**src/rtl/cpu_pkg.sv**
```systemverilog
// Shared types and constants for the PC sequencer and its next-PC selector.
package cpu_pkg;

  typedef enum logic [1:0] {
    FETCH  = 2'd0,
    EXEC   = 2'd1,
    HALTED = 2'd2
  } seq_state_e;

  localparam int          ADDR_W           = 32;
  localparam logic [31:0] PC_STEP          = 32'd4;
  localparam logic [31:0] DEFAULT_RESET_PC = 32'h0000_0000;
  localparam int          JUMP_INDEX_W     = 26;
  localparam int          WORD_SHIFT       = 2;

endpackage

```
**src/rtl/next_pc_select.sv**
```systemverilog
// Combinational next-PC priority mux: JR, then J/JAL, then taken branch, then PC+4.
module next_pc_select
  import cpu_pkg::*;
(
  input  logic [ADDR_W-1:0]       pc_plus4_i,
  input  logic                    branch_taken_i,
  input  logic [ADDR_W-1:0]       branch_offset_i,
  input  logic                    jump_i,
  input  logic [JUMP_INDEX_W-1:0] jump_index_i,
  input  logic                    jump_reg_i,
  input  logic [ADDR_W-1:0]       jump_reg_target_i,
  output logic [ADDR_W-1:0]       next_pc_o,
  output logic                    misaligned_o
);

  logic [ADDR_W-1:0] branchTarget;
  logic [ADDR_W-1:0] jumpTarget;

  // Both targets wrap modulo 2^32; the region bits come from PC+4, not PC.
  assign branchTarget = pc_plus4_i + (branch_offset_i << WORD_SHIFT);
  assign jumpTarget   = {pc_plus4_i[ADDR_W-1:ADDR_W-4], jump_index_i, 2'b00};
  assign misaligned_o = jump_reg_i && (jump_reg_target_i[1:0] != 2'b00);

  always_comb begin
    next_pc_o = pc_plus4_i;
    if (jump_reg_i) begin
      next_pc_o = jump_reg_target_i;
    end else if (jump_i) begin
      next_pc_o = jumpTarget;
    end else if (branch_taken_i) begin
      next_pc_o = branchTarget;
    end
  end

endmodule

```
**src/rtl/pc_sequencer.sv**
```systemverilog
// Program counter owner: fetch/execute handshake FSM, stall handling and halt/address-error capture.
module pc_sequencer
  import cpu_pkg::*;
#(
  parameter logic [31:0] RESET_PC = DEFAULT_RESET_PC,
  parameter int          ADDR_W   = 32
) (
  input  logic                    clk,
  input  logic                    reset,
  output logic                    imem_req,
  output logic [ADDR_W-1:0]       imem_addr,
  input  logic                    imem_ready,
  output logic                    instr_valid,
  input  logic                    stall,
  input  logic                    branch_taken,
  input  logic [ADDR_W-1:0]       branch_offset,
  input  logic                    jump,
  input  logic [JUMP_INDEX_W-1:0] jump_index,
  input  logic                    jump_reg,
  input  logic [ADDR_W-1:0]       jump_reg_target,
  input  logic                    halt,
  output logic [ADDR_W-1:0]       pc,
  output logic [ADDR_W-1:0]       pc_plus4,
  output logic                    halted,
  output logic                    addr_error
);

  seq_state_e        state_q, state_d;
  logic [ADDR_W-1:0] pc_q, pc_d;
  logic              addrError_q, addrError_d;
  logic [ADDR_W-1:0] nextPc;
  logic              misaligned;
  logic              reqRaw;
  logic              validRaw;

  assign pc_plus4 = pc_q + PC_STEP;

  next_pc_select u_next_pc_select (
    .pc_plus4_i        (pc_plus4),
    .branch_taken_i    (branch_taken),
    .branch_offset_i   (branch_offset),
    .jump_i            (jump),
    .jump_index_i      (jump_index),
    .jump_reg_i        (jump_reg),
    .jump_reg_target_i (jump_reg_target),
    .next_pc_o         (nextPc),
    .misaligned_o      (misaligned)
  );

  always_comb begin
    state_d     = state_q;
    pc_d        = pc_q;
    addrError_d = addrError_q;
    reqRaw      = 1'b0;
    validRaw    = 1'b0;
    unique case (state_q)
      FETCH: begin
        reqRaw = 1'b1;
        if (imem_ready) state_d = EXEC;
      end
      EXEC: begin
        validRaw = 1'b1;
        // A stalled cycle must not observe redirects, so everything below is gated by !stall.
        if (!stall) begin
          if (misaligned) begin
            state_d     = HALTED;
            addrError_d = 1'b1;
          end else if (halt) begin
            state_d = HALTED;
          end else begin
            pc_d    = nextPc;
            state_d = FETCH;
          end
        end
      end
      HALTED: begin
      end
      default: state_d = FETCH;
    endcase
  end

  always_ff @(posedge clk) begin
    if (reset) begin
      state_q     <= FETCH;
      pc_q        <= RESET_PC;
      addrError_q <= 1'b0;
    end else begin
      state_q     <= state_d;
      pc_q        <= pc_d;
      addrError_q <= addrError_d;
    end
  end

  // Handshake outputs are forced low for the whole time reset is held, not just after the edge.
  assign imem_req    = reqRaw & ~reset;
  assign instr_valid = validRaw & ~reset;
  assign imem_addr   = pc_q;
  assign pc          = pc_q;
  assign halted      = (state_q == HALTED);
  assign addr_error  = addrError_q;

endmodule

```
**config.mk**
```make
export PLATFORM = ihp-sg13g2
export DESIGN_NAME = pc_sequencer
export DESIGN_NICKNAME = d
export VERILOG_FILES = /design/src/rtl/cpu_pkg.sv /design/src/rtl/next_pc_select.sv /design/src/rtl/pc_sequencer.sv
export SDC_FILE = /design/constraint.sdc
export NUM_CORES = 1
export LEC_CHECK = 0
export BUFFER_PORTS_ARGS = -buffer_cell sg13g2_buf_1
export CAP_MARGIN = 20
export CORE_MARGIN = 20
export CORE_UTILIZATION = 55
export CTS_CLUSTER_DIAMETER = 100
export DETAILED_ROUTE_END_ITERATION = 16
export PLACE_DENSITY = 0.88
export SKIP_LAST_GASP = 1
export SLEW_MARGIN = 20
export SYNTH_ARGS = -nofsm -noshare
export SYNTH_HDL_FRONTEND = slang
export SYNTH_SLANG_ARGS = --single-unit
```
**constraint.sdc**
```tcl
create_clock -name clk -period 3.3 [get_ports clk]
set_input_delay 0.495 -clock clk [delete_from_list [all_inputs] [get_ports clk]]
set_output_delay 0.495 -clock clk [all_outputs]
set_load 0.02 [all_outputs]
```
==> metrics <==
status complete, no violations; Vias/cell approximately 6.3; worst path bufs/invs 2; P_sw approximately 0.31 mW; Ys Warns 1; R2R Path Start imem_addr[5]; Nets ~1.3k; Die Wd around 180 microns; share of cells above drive strength 1 under 10%; Reg power frac approximately half; Root Buffer buf_8; Clk pin slew, worst setup/hold paths 30 ps; worst slew pin tran 340.7 ps; Crit path required time 3340 ps; top cell type's share of synthesized area between 10% and 20%; Peak VDD IR approximately 1.7 mV; Hold Buf Count CTS 0; Reg area ~0.0017 sq mm; crit-path leading delay family simple AND/OR/NAND/NOR gates; Fin Setup TNS 0 ps; CTS tree done; Routed WL roughly 30000 microns; P_int between 0.8 and 0.9 mW; CTS Buf Count 9; LEAKAGE around 460 nW; DP HPWL about 25000 microns; I/O pins 198; placed insts 1181; Simple-Gate Fraction of Synth Area between 30% and 40%; CP max stage cell nand4_1; Clk pwr share 27.8%; Die ar. ~0.033 sq mm; fill cell count ~1.1k; Synth cell types 36; Cell Rows 36; period utilisation layout 93.71%; most frequent cell after synthesis nand2_1; via count roughly 7.6k; Mapped Area ~0.011 sq mm; Max-cap violations 0; max-fanout violation count 0; XOR/XNOR Fraction of Synth Area between 10% and 20%; worst hold path startpoint addr_error; CP arrival roughly 3100 ps; Avg Synthesized Cell Area between 10 and 15 sq um; endpoints failing hold 0; fin crit period just over 3000 ps; Finished Core Util roughly 65%; Sw Share 25.82%; CTS sink cnt 35; crit path capture type flop; max incr delay on CP 320 ps; Slew Limit Fails 0; n_diodes 0; PwrDens slightly below 100 mW/mm^2; RD Place Congestion around 0.63; largest cells by area after synthesis dfrbpq_1 (15%), xnor2_1 (8.4%), nand2_1 (7.6%), o21ai_1 (6.8%), a21oi_1 (6.5%); Slew HR around 86%; Area after DPL roughly 0.012 sq mm; die span in y between 150 and 200 microns; Syn Inst Count 1000; total power between 1 and 1.5 mW; worst-path cell chain nand4_1 -> nor2_2 -> buf_2 -> and4_1 -> and2_2 -> and3_1 -> xor2_1 -> buf_1 -> and2_1 -> a22oi_1 -> and2_1 -> a221oi_1 -> or3_1 -> and4_1 -> a221oi_1 -> a21oi_1; DR iter-0 viols 616; Core Footprint a little under 0.02 sq mm; crit-path max FO 8; Critical Path Start Type flop; mux cell area share after synthesis just over 3%; GRT Util Overall 11.79%; Multi-input gate area 0.007878 sq mm; combinational power share approximately a quarter; Primary FF master, synth dfrbpq_1; count of input and output buffers 195; Clock Path Buffers 2; initial antenna violation count 0; Setup violations, final 0; vias in the first global route slightly above 7k; Max Clock Freq between 300 and 400 MHz; post-synthesis sequential area ratio ~15%; count of non-filler cells in the finished layout between 1k and 1.5k; Critical Path Source imem_addr[5]; WL/cell 25.01 microns; synth cell count leaders nand2_1 (117), buf_1 (98), o21ai_1 (83), a21oi_1 (80), nor2_1 (77); clk_skew 4.177 ps; H-tree depth 3; Hold Crit Class reg2reg; remaining antenna violation count 0; Clock Latency Late Sink ~170 ps; #FFs+latches synth 35; first-pass iteration count of the detailed router 5; largest net degree at the start of global routing 9; area leader, netlist dfrbpq_1; DRC Markers 0; RSZ-0062 raised after global routing yes; Layout area overhead 12.25%; n_taps 0; post-synthesis compound-gate area fraction between 20% and 30%; first-pass GRT wire length 46310 microns; critical path class reg2reg; design area approximately 0.012 sq mm; total overflow reported by the global router 0; largest family of logic cells by synthesized area simple AND/OR/NAND/NOR gates; Initial Utilization 57.72%
worst min-delay path, cell delays in order, from the launching register on:
cell	delay, ps
dfrbpq_1	180
a21oi_1	50
nor2_1	30
what timing repair did:
| item | 4_1_cts | 5_1_grt |
|---|---|---|
| setup endpoints to repair | 0 | 6 |
| gates resized for setup | 0 | 2 |
| setup buffers | 0 | 5 |
layout make-up:
| type | count | share of cell area (%) |
|---|---|---|
| Clock buffer | 9 | 1.700 |
| Clock inverter | 5 | 0.2180 |
| Inverter | 57 | 2.485 |
| Multi-Input combinational cell | 772 | 63.10 |
| Tie cell | 35 | 2.035 |
| Sequential cell | 35 | 13.73 |
| Timing Repair Buffer | 287 | 16.73 |
cell usage in the layout, fill, tap and decap left out, types with 37 or more instances in the layout:
cell type and instances:
nand3_1 39, o21ai_1 83, a21oi_1 80, nor2_1 77, xnor2_1 64, nor3_1 37, nand2_1 117, buf_1 284
inv_1 62
sequential cells by signal (all words and copies together), names as in the netlist:
register / count
state_q: 2
addr_error: 1
imem_addr: 32
path summary, 6_finish.rpt:
path                            slack [ps]       endpoint  cells after the start
worst max-delay path                   210  imem_addr[31]                     16
worst min register to register         300     addr_error                      2
worst max register to register         210  imem_addr[31]                     16
worst min-delay path                   300     addr_error                      2
routing by layer:
layer | global-route usage (%) | up-vias | routed length [microns] | share of wire [%]
Metal1 | - | 3798 | - | -
Metal2 | 28.69 | 3384 | 14290 | 48
Metal3 | 19.43 | 368 | 13820 | 46
Metal4 | 0.05389 | 6 | 1842 | 6.1
Metal5 | 0 | - | 67 | 0.22
power groups by stage:
stage               sequential (mW)  combinational [mW]  clock (mW)
floorplan                     0.599               0.195           0
global placement              0.597               0.269           0
detailed placement            0.598               0.275           0
CTS                           0.593               0.277       0.340
global route                  0.593               0.310       0.356
finish                        0.593               0.282       0.337
metrics by stage:
stage          setup WS (ps)  hold slack [ps]
6_report               207.5            300.7
5_1_grt               -18.63            319.9
2_1_floorplan          632.1            272.0
3_5_place_dp           235.6            283.7
3_3_place_gp           318.3            297.4
4_1_cts                225.9            293.5
cell families (layout without fill, tap and decap cells):
logic type | count (synthesis) | after routing
AO/OA/AOI/OAI | 225 | 225
XOR/XNOR | 83 | 83
buffers and inverters | 192 | 358
flip-flops | 35 | 35
multiplexers | 18 | 18
other | 1 | 35
AND/OR/NAND/NOR | 446 | 446
Note: power is estimated with default switching activity, not from simulation.
